===== src/rtl/mac_cfg_loader_pkg.sv =====
// Shared widths and FSM encoding for the MAC cluster configuration loader.
// MAC_CFG_PARITY_EN adds one trailing even-parity beat to every load.
`ifndef MAC_ACC_WIDTH
`define MAC_ACC_WIDTH 32
`endif
`ifndef MAC_CONF_WIDTH
`define MAC_CONF_WIDTH 3
`endif

package mac_cfg_loader_pkg;

  localparam int ACC_W  = `MAC_ACC_WIDTH;
  localparam int CONF_W = `MAC_CONF_WIDTH;

  localparam int IN_W  = 8;
  localparam int CFG_W = 4 * ACC_W + CONF_W;
  localparam int BEATS = (CFG_W + IN_W - 1) / IN_W;

`ifdef MAC_CFG_PARITY_EN
  localparam int NB = BEATS + 1;
`else
  localparam int NB = BEATS;
`endif

  localparam int CNT_W = $clog2(NB + 1);

  typedef enum logic [2:0] {
    ST_IDLE   = 3'd0,
    ST_LOAD   = 3'd1,
    ST_DRAIN  = 3'd2,
    ST_COMMIT = 3'd3,
    ST_APPLY  = 3'd4
  } state_t;

endpackage


===== src/rtl/mac_cfg_loader_if.sv =====
// Beat stream from the chip config port into the loader (valid/ready, LSB-first).
interface mac_cfg_loader_if;
  import mac_cfg_loader_pkg::*;

  logic            s_valid;
  logic            s_ready;
  logic [IN_W-1:0] s_data;
  logic            s_last;

  modport master (output s_valid, s_data, s_last, input s_ready);
  modport slave  (input s_valid, s_data, s_last, output s_ready);
endinterface


===== src/rtl/mac_cfg_loader.sv =====
// Stages a beat-serial cfg word and commits it atomically while the cluster is idle.
// Build option MAC_CFG_PARITY_EN: expects an extra even-parity beat after the payload.
module mac_cfg_loader
  import mac_cfg_loader_pkg::*;
(
  input  logic             clk,
  input  logic             rst,
  mac_cfg_loader_if.slave  s,
  input  logic             mac_en,
  output logic [CFG_W-1:0] cfg,
  output logic             cfg_valid,
  output logic             mac_rst,
  output logic             busy,
  output logic             err
);

  state_t             state_q, state_d;
  logic [CFG_W-1:0]   stg_q, stg_d;
  logic [CNT_W-1:0]   cnt_q, cnt_d;
  logic [CFG_W-1:0]   cfg_q, cfg_d;
  logic               cfg_valid_q, cfg_valid_d;
  logic               mac_rst_q, mac_rst_d;
  logic               err_q, err_d;
  logic [CNT_W-1:0]   wr_idx;
  logic               xfer;
  logic               last_idx;
  logic               par_ok;

  assign s.s_ready = (state_q == ST_IDLE) || (state_q == ST_LOAD) || (state_q == ST_DRAIN);
  assign xfer      = s.s_valid && s.s_ready;
  assign last_idx  = (cnt_q == CNT_W'(NB - 1));

`ifdef MAC_CFG_PARITY_EN
  assign par_ok = ((^stg_q) == s.s_data[0]);
`else
  assign par_ok = 1'b1;
`endif

  always_comb begin
    // NOTE: every signal gets its hold value first so no path leaves it unassigned (no latches).
    state_d     = state_q;
    stg_d       = stg_q;
    cnt_d       = cnt_q;
    cfg_d       = cfg_q;
    cfg_valid_d = cfg_valid_q;
    err_d       = err_q;
    wr_idx      = (state_q == ST_IDLE) ? '0 : cnt_q;

    // Payload bits land by beat index; bits of the final beat above CFG_W-1 fall away.
    if (xfer && state_q != ST_DRAIN) begin
      for (int i = 0; i < CFG_W; i++) begin
        if (wr_idx == CNT_W'(i / IN_W)) stg_d[i] = s.s_data[i % IN_W];
      end
    end

    case (state_q)
      ST_IDLE: begin
        if (xfer) begin
          err_d   = 1'b0;
          cnt_d   = CNT_W'(1);
          state_d = (NB == 1 && s.s_last) ? ST_COMMIT : ST_LOAD;
        end
      end
      ST_LOAD: begin
        if (xfer) begin
          cnt_d = cnt_q + CNT_W'(1);
          if (last_idx) begin
            if (!s.s_last) begin
              err_d   = 1'b1;
              state_d = ST_DRAIN;
            end else if (!par_ok) begin
              err_d   = 1'b1;
              state_d = ST_IDLE;
            end else begin
              state_d = ST_COMMIT;
            end
          end else if (s.s_last) begin
            err_d   = 1'b1;
            state_d = ST_IDLE;
          end
        end
      end
      ST_DRAIN: begin
        if (xfer && s.s_last) state_d = ST_IDLE;
      end
      ST_COMMIT: begin
        if (!mac_en) begin
          cfg_d       = stg_q;
          cfg_valid_d = 1'b1;
          state_d     = ST_APPLY;
        end
      end
      ST_APPLY: state_d = ST_IDLE;
      default:  state_d = ST_IDLE;
    endcase

    // Held high from reset until the first APPLY ends, then high only during APPLY.
    mac_rst_d = (state_d == ST_APPLY) || (mac_rst_q && state_q != ST_APPLY);
  end

  always_ff @(posedge clk or negedge rst) begin
    if (!rst) begin
      state_q     <= ST_IDLE;
      // NOTE: the staging store is flops, not a RAM macro, so it resets with everything else.
      stg_q       <= '0;
      cnt_q       <= '0;
      cfg_q       <= '0;
      cfg_valid_q <= 1'b0;
      mac_rst_q   <= 1'b1;
      err_q       <= 1'b0;
    end else begin
      // NOTE: non-blocking so every flop samples the pre-edge value of its neighbours.
      state_q     <= state_d;
      stg_q       <= stg_d;
      cnt_q       <= cnt_d;
      cfg_q       <= cfg_d;
      cfg_valid_q <= cfg_valid_d;
      mac_rst_q   <= mac_rst_d;
      err_q       <= err_d;
    end
  end

  assign cfg       = cfg_q;
  assign cfg_valid = cfg_valid_q;
  assign mac_rst   = mac_rst_q;
  assign busy      = (state_q != ST_IDLE);
  assign err       = err_q;

endmodule


===== src/flat_wrapper.sv =====
// flat-port wrapper written by rule: the top's interface ports become plain ports
module mac_cfg_loader_flat import mac_cfg_loader_pkg::*;
  (clk, rst, mac_en, cfg, cfg_valid, mac_rst, busy, err, s_s_valid, s_s_data, s_s_last, s_s_ready);
  mac_cfg_loader_if s_i ();
  input  logic clk;
  input  logic rst;
  input  logic mac_en;
  output logic [CFG_W-1:0] cfg;
  output logic cfg_valid;
  output logic mac_rst;
  output logic busy;
  output logic err;
  input wire logic [$bits(s_i.s_valid)-1:0] s_s_valid;
  input wire logic [$bits(s_i.s_data)-1:0] s_s_data;
  input wire logic [$bits(s_i.s_last)-1:0] s_s_last;
  output wire logic [$bits(s_i.s_ready)-1:0] s_s_ready;
  assign s_i.s_valid = s_s_valid;
  assign s_i.s_data = s_s_data;
  assign s_i.s_last = s_s_last;
  assign s_s_ready = s_i.s_ready;
  mac_cfg_loader u_core (.clk(clk), .rst(rst), .s(s_i), .mac_en(mac_en), .cfg(cfg), .cfg_valid(cfg_valid), .mac_rst(mac_rst), .busy(busy), .err(err));
endmodule

===== config.mk =====
export PLATFORM = ihp-sg13g2
export DESIGN_NAME = mac_cfg_loader_flat
export DESIGN_NICKNAME = d
export VERILOG_FILES = /design/src/rtl/mac_cfg_loader_pkg.sv /design/src/rtl/mac_cfg_loader_if.sv /design/src/rtl/mac_cfg_loader.sv /design/src/flat_wrapper.sv
export SDC_FILE = /design/constraint.sdc
export NUM_CORES = 1
export LEC_CHECK = 0
export BUFFER_PORTS_ARGS = -buffer_cell sg13g2_buf_2
export CAP_MARGIN = 15
export CORE_MARGIN = 17
export CORE_UTILIZATION = 56
export CTS_CLUSTER_DIAMETER = 120
export DETAILED_ROUTE_END_ITERATION = 10
export PLACE_DENSITY_LB_ADDON = 0.25
export SYNTH_ARGS = -nofsm -noshare
export SYNTH_HDL_FRONTEND = slang
export SYNTH_SLANG_ARGS = --single-unit

===== constraint.sdc =====
create_clock -name clk -period 1.55 [get_ports clk]
set_clock_uncertainty 0.05 [all_clocks]
set_input_delay 0.0775 -clock clk [delete_from_list [all_inputs] [get_ports clk]]
set_output_delay 0.0775 -clock clk [all_outputs]
set_load 0.03 [all_outputs]

==> results of run 1 <==
where the power goes:
part | internal, mW | total (mW) | switching (mW)
clock network | 4.25 | 6.28 | 2.03
registers | 13.1 | 14.1 | 1.01
logic | 2.06 | 4.08 | 2.03
cell usage after synthesis, types with 2 or more instances:
cell and instances:
a21oi_1 6, a22oi_1 2, and2_1 3, and3_1 2
buf_1 17, buf_2 11, buf_4 25, buf_8 5
dfrbpq_1 273, inv_1 6, mux2_1 264, nand2_1 14
nand2b_1 9, nand3_1 6, nor2_1 3, nor2b_1 3
nor3_1 2, nor3_2 2, nor4_1 3, nor4_2 3
o21ai_1 8, or2_1 2, or3_1 3
state kept, by name (all words and copies together) (netlist names):
name,count
u_core.cnt_q,5
u_core.stg_q,131
u_core.err,1
u_core.cfg_valid,1
u_core.state_q,3
u_core.mac_rst,1
u_core.cfg,131
critical path, cell delays in order, from the launching register on:
cell	delay, ps
dfrbpq_1	230
nand2b_2	230
nor4_2	220
o21ai_1	120
buf_1	220
mux2_1	180
layer usage:
layer / GRT usage / vias to the layer above / part of all wire
Metal5: 0 / - / 0
Metal4: 0 / 0 / 0.012
Metal3: 0.148 / 61 / 0.46
Metal2: 0.222 / 2821 / 0.53
Metal1: - / 3129 / -
cells by family (layout without fill, tap and decap cells):
logic type,Yosys count,count (layout)
and+or+nand+nor,55,55
buffers and inverters,65,331
AOI/OAI and AO/OA,18,18
muxes,264,264
xor gates and xnor gates,2,2
DFF,273,273
final cells by class:
class / count / area (um2) / share of cell area
clock buffer: 50 / 2070 / 0.0884
clock inverter: 1 / 5.44 / 0.000232
inverter: 7 / 39.9 / 0.00170
multi-input combinational: 339 / 5540 / 0.237
sequential: 273 / 13400 / 0.571
timing repair buffer: 273 / 2410 / 0.103
path summary, 6_finish.rpt:
kind / end / cells past startpoint / start / slack, ps
worst min register to register: u_core.cfg_valid / 1 / u_core.cfg_valid / 230
max in group asynchronous: u_core.stg_q[43] / 5 / rst / 540
worst max-delay path: u_core.stg_q[8] / 5 / u_core.state_q[1] / 190
worst min-delay path: u_core.state_q[0] / 4 / s_s_valid / 40
min in group asynchronous: u_core.cfg[11] / 2 / rst / 370
worst max register to register: u_core.stg_q[8] / 5 / u_core.state_q[1] / 190
metrics by stage:
stage	area, um2	worst slack, ps
4_1_cts	23400	96.4
3_5_place_dp	21200	96.9
5_1_grt	23400	76.8
2_1_floorplan	19700	380
3_3_place_gp	21200	178
6_report	23400	190
repair_timing:
item / CTS / global route
endpoints found under the setup margin: 0 / 12
hold endpoints to repair: 19 / 0
resized for setup: 0 / 1
hold buffers: 9 / 0
setup buffers: 0 / 0
==> flow_summary.ini, run 1 <==
[floorplanning]
io_pins = 149
rows = 49
tap_cells = 0
start_util = 0.568
core_mm2 = 0.0346
die_w_um = 221
dieArea_mm2 = 0.0490
dieHeight_um = 221

[min_path]
min_path_type = in2reg

[drt]
drc = 0
wire_per_inst_um = 35.4
drt_iter0_markers = 210
metal2_length_um = 17700
wl_metal3_um = 15200
via_per_inst = 6.37
ant_nets = 0
drt-pass1-iter-count = 4
wl_um = 33300
via_count = 6011
route.metal4.wl_um = 400

[placement]
place.port_buffers = 148
dp.cells = 883
place_congestion = 0.519
dp_hpwl_um = 25100

[sta]
max_slew_margin = 0.871
hold_violations = 0
fin_crit_ps = 1360
drv_fanout = 0
slew_viol_final = 0
setup_tns_ps = 0
rsz0062_at_grt = no
worst_slew_pin_slew_ps = 322
whs_ps = 36.8
fmax_mhz = 735
setup_viol_count_final = 0
post-route-period-util = 0.877

[final_layout]
final_core_util = 0.678
final_common_cell = dfrbpq_1
layout_common_cells = 273 x dfrbpq_1, 264 x mux2_1, 158 x buf_2, 102 x buf_1, 41 x buf_16
fill_cells = 1405
area_growth_pct = 19.3
instances_no_fill = 943
layout.nets = 951
diodes = 0
drive_above_1_share = 0.232

[synthesis]
synth.avg_cell_area_um2 = 29.0
synth_comb_area_leader = multiplexers
synth_area_mm2 = 0.0197
synth_area_leaders = dfrbpq_1 68%, mux2_1 24%, buf_4 1.8%
ys_warn_count = 1
synth_ff_type = dfrbpq_1
syn-num-nets = 690
yosysSeqAreaShare = 0.680
synth_seq_cells = 273
synthMuxAreaShare = 0.244
synth_simple_gate_area_share = 0.0277
synth_cell_types = 28
synth-compound-area-share = 0.00895
yosys.area.top_type = dfrbpq_1
netlist_instances = 677
synth_xor_area_frac = 0.00148
yosysTopAreaCellShare = 0.680

[power]
peakVddDrop_mv = 8.54
power_density_mw_per_mm2 = 1040
power_mw = 24.5
total_leakage_power_nw = 908

[clocking]
numCtsBuffers = 44
cts_tree = built
cts_max_level = 3
clockBufferDepth = 3
path_clk_slew_ps = 20
clock_sinks = 273
root_buffer = buf_8
clock_latency_ps = 300

[status]
outcome = finished, final reports clean

[global_route]
grt_pass1_vias = 6757
grt_start_max_net_pins = 9
grt_pass1_wl_um = 51000
antenna_found_initial = 0
track_usage = 0.0907
grt_remaining_overflow = 0

[critical_path]
cp-start-kind = flop
crit_type = reg2reg
path_max_fanout = 8
cp.arrival_ps = 1490
required_ps = 1680
end_kind = flop

[flow_run]
drv_cap = 0
Power figures use the tool's default switching activity.
==> run 2: changes to the inputs <==
--- a/config.mk
+++ b/config.mk
@@ -8,7 +8,7 @@
 export BUFFER_PORTS_ARGS = -buffer_cell sg13g2_buf_2
 export CAP_MARGIN = 15
 export CORE_MARGIN = 17
-export CORE_UTILIZATION = 56
+export CORE_UTILIZATION = 51
 export CTS_CLUSTER_DIAMETER = 120
 export DETAILED_ROUTE_END_ITERATION = 10
 export PLACE_DENSITY_LB_ADDON = 0.25
==> constraint.sdc (replaced) <==
create_clock -name clk -period 1.2 [get_ports clk]
set_clock_uncertainty 0.05 [all_clocks]
set_input_delay 0.06 -clock clk [delete_from_list [all_inputs] [get_ports clk]]
set_output_delay 0.06 -clock clk [all_outputs]
set_load 0.03 [all_outputs]
==> run 2 against run 1 <==
Against the previous run: the run now ends with negative setup slack unresolved; non-clock buffer count grew 45; via count grew 2.9%; die area grew 8.3%; clock power grew 29%; final area grew 6.1%; critical path depth grew 6; sequential share of layout area shrank 3.2 points; worst setup slack lost 190 ps; routed wire length grew 6.0%; flip-flop and latch count is the same; critical path type unchanged.
==> flow_summary.ini, run 2 (synthesized netlist as in run 1, its figures left out) <==
[status]
outcome = complete, but fails checks
failed_checks = negative setup slack

[global_route]
grt_start_max_net_pins = 9
grt_pass1_vias = 6842
track_usage = 0.0858
grt_remaining_overflow = 0
antenna_found_initial = 0
grt_pass1_wl_um = 52300

[placement]
place.port_buffers = 148
place_congestion = 0.524
dp_hpwl_um = 25800

[final_layout]
multi_input_area_mm2 = 0.00557
seq_area_mm2 = 0.0134
fill_cells = 1550
final_common_cell = dfrbpq_1
layout_common_cells = 268 x dfrbpq_1, 264 x mux2_1, 170 x buf_2, 90 x buf_1, 58 x buf_16
area_growth_pct = 26.5
diodes = 0
layout.nets = 996
drive_above_1_share = 0.293
final_core_util = 0.659

[min_path]
min_path_type = in2async

[drt]
wire_per_inst_um = 35.8
via_count = 6188
ant_nets = 0
drc = 0
via_per_inst = 6.26
wl_um = 35400
drt_iter0_markers = 252
drt-pass1-iter-count = 4

[critical_path]
crit_slowest_cell = dfrbpq_2
cpMostUsedCell = buf_1
crit_type = reg2reg
crit_chain = buf_8 -> nand2b_1 -> buf_1 -> buf_1 -> buf_1 -> buf_1 -> buf_1 -> buf_1 -> buf_1 -> o21ai_1 -> a22oi_1
required_ps = 1320
cp_top_family = buffers and inverters
path_max_fanout = 6
cp-start-kind = flop
end_kind = flop
cp.arrival_ps = 1320
crit_buf_inv = 8
max_stage_delay_ps = 190

[floorplanning]
die_w_um = 230
tap_cells = 0
rows = 51
dieArea_mm2 = 0.0530
io_pins = 149
core_mm2 = 0.0378
dieHeight_um = 230
start_util = 0.521

[power]
total_leakage_power_nw = 1060
power_density_mw_per_mm2 = 1290
peakVddDrop_mv = 10.2

[sta]
fin_crit_ps = 1200
fin_ws_ps = -3.60
setup_tns_ps = -3.60
post-route-period-util = 1.00
fmax_mhz = 831
rsz0062_at_grt = yes
slew_viol_final = 0
setup_viol_count_final = 1
drv_fanout = 0
hold_violations = 0
max_slew_margin = 0.891
worst_slew_pin_slew_ps = 272

[clocking]
numCtsBuffers = 44
cts_tree = built
clock_sinks = 273
root_buffer = buf_8
clock_latency_ps = 300
clockBufferDepth = 3
cts_max_level = 3
path_clk_slew_ps = 30

[flow_run]
drv_cap = 0
==> run 2: changes by cell type in the layout (fill, tap and decap cells not counted), sizes merged <==
cell / before / now
buf: 314 / 359
==> run 2: layout make-up <==
type,count,share of cell area
inverter,7,0.00204
timing repair buffer,318,0.152
sequential,273,0.538
clock buffer,50,0.0833
multi-input combinational,339,0.224
clock inverter,1,0.000219
==> run 2: metal layers <==
layer | up-vias | wire length [um] | track usage
Metal5 | - | 0 | 0
Metal4 | 0 | 228 | 0
Metal3 | 58 | 15800 | 0.144
Metal2 | 2907 | 19300 | 0.205
Metal1 | 3223 | - | -
==> run 2: metrics by stage <==
step,setup WS (ps),cells,instance area (um2),hold slack [ps],total power [mW]
finish,-3.60,988,24900,46.3,32.2
global route,-83.9,988,24900,30.8,33.2
CTS,-32.1,962,24000,33.3,32.0
detailed placement,-48.2,899,21700,233,23.8
global placement,-28.4,897,21700,229,23.6
floorplan,29.9,677,19700,107,21.6
==> run 2: worst paths after layout <==
path / from / to / slack, ps / depth (start not counted)
min in group clk: s_s_valid / u_core.state_q[1] / 80 / 4
max in group asynchronous: rst / u_core.cfg[91] / 620 / 5
worst max-delay path: u_core.state_q[1] / u_core.mac_rst / -4 / 11
worst max register to register: u_core.state_q[1] / u_core.mac_rst / -4 / 11
worst min-delay path: rst / u_core.cfg[84] / 50 / 2
worst min register to register: u_core.cfg_valid / u_core.cfg_valid / 240 / 1
==> run 2: what timing repair did <==
| action | 4_1_cts | 5_1_grt |
|---|---|---|
| setup endpoints to repair | 123 | 245 |
| hold endpoints to repair | 19 | 0 |
| hold buffers | 9 | 0 |
| pin swaps | 2 | 12 |
| gates resized for setup | 19 | 60 |
| setup buffers | 3 | 27 |
==> run 2: power breakdown <==
part           switching (mW)  total (mW)  internal, mW
registers                1.32        18.3          16.9
clock network            2.62        8.11          5.49
logic                    2.75        5.79          3.04
total                    6.69        32.2          25.5
==> run 2: worst register-to-register path: cells and delay by family, from the launching register on <==
family	cells	stage delay, ps
flip-flops	1	190
AND/OR/NAND/NOR	1	70
buffers and inverters	8	570
AO/OA/AOI/OAI	2	180
==> run 3: changes to the inputs <==
--- a/config.mk
+++ b/config.mk
@@ -7,7 +7,6 @@
 export LEC_CHECK = 0
 export BUFFER_PORTS_ARGS = -buffer_cell sg13g2_buf_2
 export CAP_MARGIN = 15
-export CORE_MARGIN = 17
 export CORE_UTILIZATION = 51
 export CTS_CLUSTER_DIAMETER = 120
 export DETAILED_ROUTE_END_ITERATION = 10
==> run 3 against run 2 <==
Against the previous run: routed wire length fell by 2.1%; largest power group unchanged; non-clock buffer count down 23; largest cell class unchanged; final area down 2.9%; the flow now finishes without violations; count of clock-buffer cells in the layout stayed put; die area rose by 0.87%.
==> flow_summary.ini, run 3 (synthesized netlist as in run 1, its figures left out) <==
[drt]
via_count = 6103
via_per_inst = 6.32
metal2_length_um = 18500
drc = 0
ant_nets = 0
wl_um = 34600
route.metal4.wl_um = 230
drt-pass1-iter-count = 4
wire_per_inst_um = 35.9
wl_metal3_um = 15900
drt_iter0_markers = 231

[global_route]
grt_pass1_wl_um = 52800
track_usage = 0.0850
antenna_found_initial = 0
grt_remaining_overflow = 0
grt_start_max_net_pins = 9
grt_pass1_vias = 6877

[final_layout]
final_core_util = 0.640
layout.nets = 973
seq_area_mm2 = 0.0134
area_growth_pct = 22.9
diodes = 0
multi_input_area_mm2 = 0.00557
drive_above_1_share = 0.293
layout_common_cells = 270 x dfrbpq_1, 264 x mux2_1, 172 x buf_2, 71 x buf_1, 41 x buf_16
fill_cells = 1618
postLayoutCellArea_mm2 = 0.0242
final_common_cell = dfrbpq_1

[critical_path]
cp-start-kind = flop
crit_chain = nand2b_2 -> buf_2 -> nor3_2 -> nand3_1 -> buf_8 -> mux2_1
crit_slowest_cell = dfrbpq_2
end_kind = flop
path_max_fanout = 8
required_ps = 1330
cp_top_family = simple AND/OR/NAND/NOR gates
crit_type = reg2reg
cp.arrival_ps = 1330
max_stage_delay_ps = 200
crit_buf_inv = 2

[clocking]
clock_latency_ps = 300
clock_sinks = 273
clockBufferDepth = 3
root_buffer = buf_8
cts_max_level = 3
cts_tree = built
numCtsBuffers = 44
path_clk_slew_ps = 30

[power]
p_clk_frac = 0.255
peakVddDrop_mv = 9.78
swShare = 0.207
p_seq_frac = 0.570
power_switching_mw = 6.62
power_density_mw_per_mm2 = 1320
p_int_mw = 25.3
total_leakage_power_nw = 1080
combPwrFrac = 0.175

[placement]
dpl_cell_area_mm2 = 0.0217
place_congestion = 0.529
dp_hpwl_um = 25500
place.port_buffers = 148

[status]
outcome = finished, final reports clean

[sta]
hold_violations = 0
fmax_mhz = 834
worst_slew_pin_slew_ps = 328
rsz0062_at_grt = yes
setup_viol_count_final = 0
drv_fanout = 0
post-route-period-util = 0.999
max_slew_margin = 0.869
fin_crit_ps = 1200
slew_viol_final = 0

[floorplanning]
dieHeight_um = 231
tap_cells = 0
rows = 51
core_mm2 = 0.0378
dieArea_mm2 = 0.0535
start_util = 0.521
io_pins = 149
die_w_um = 231

[flow_run]
drv_cap = 0

[min_path]
min_path_type = in2reg
==> run 3: cell type report <==
type,count,area share
flip-flops and latches,273,0.554
multi-input cells,339,0.231
clock buffers,50,0.0858
repair buffers,295,0.128
inverters,7,0.00165
clock inverters,1,0.000225
==> run 3: stage by stage <==
step                hold WS [ps]  std cells  power, mW  setup TNS (ps)  setup WS [ps]
floorplan                    107        677       21.6               0           29.9
global placement             223        896       23.7           -16.1          -3.99
detailed placement           226        896       23.8            -767          -39.1
CTS                         11.7        959       32.0               0           4.95
global route                10.4        965       33.0           -2590          -76.4
finish                      31.1        965       31.9               0          0.708
==> run 3: what timing repair did <==
| item | CTS | global route |
|---|---|---|
| endpoints found under the hold margin | 16 | 0 |
| hold buffers | 10 | 0 |
| pin swaps | 4 | 10 |
| setup buffers | 2 | 6 |
| setup endpoints to repair | 50 | 231 |
| gates resized for setup | 4 | 19 |
==> run 3: final timing paths <==
check / start / end / slack [ps] / cells after the start
max in group asynchronous: rst / u_core.stg_q[9] / 280 / 5
worst min register to register: u_core.cfg_valid / u_core.cfg_valid / 230 / 1
worst max-delay path: u_core.state_q[1] / u_core.stg_q[27] / 0.7 / 6
worst max register to register: u_core.state_q[1] / u_core.stg_q[27] / 0.7 / 6
min in group asynchronous: rst / u_core.cfg[62] / 340 / 2
worst min-delay path: s_s_data[3] / u_core.stg_q[11] / 30 / 2
==> run 3: worst register-to-register path: cells and delay by family, from the launching register on <==
| family | cells | stage delay [ps] |
|---|---|---|
| simple gates | 3 | 460 |
| mux | 1 | 140 |
| buf+inv | 2 | 230 |
| flops | 1 | 200 |
==> run 3: power groups by stage <==
stage	sequential [mW]	clock [mW]	combinational (mW)
after CTS	18.2	8.22	5.57
final	18.2	8.14	5.58
after global placement	18.3	0	5.40
after detailed placement	18.3	0	5.50
after floorplan	18.9	0	2.68
after global routing	18.5	8.54	5.99
==> run 3: layer usage <==
metal   part of all wire  track usage
Metal5                 0            0
Metal4            0.0066            0
Metal3              0.46        0.142
Metal2              0.54        0.205
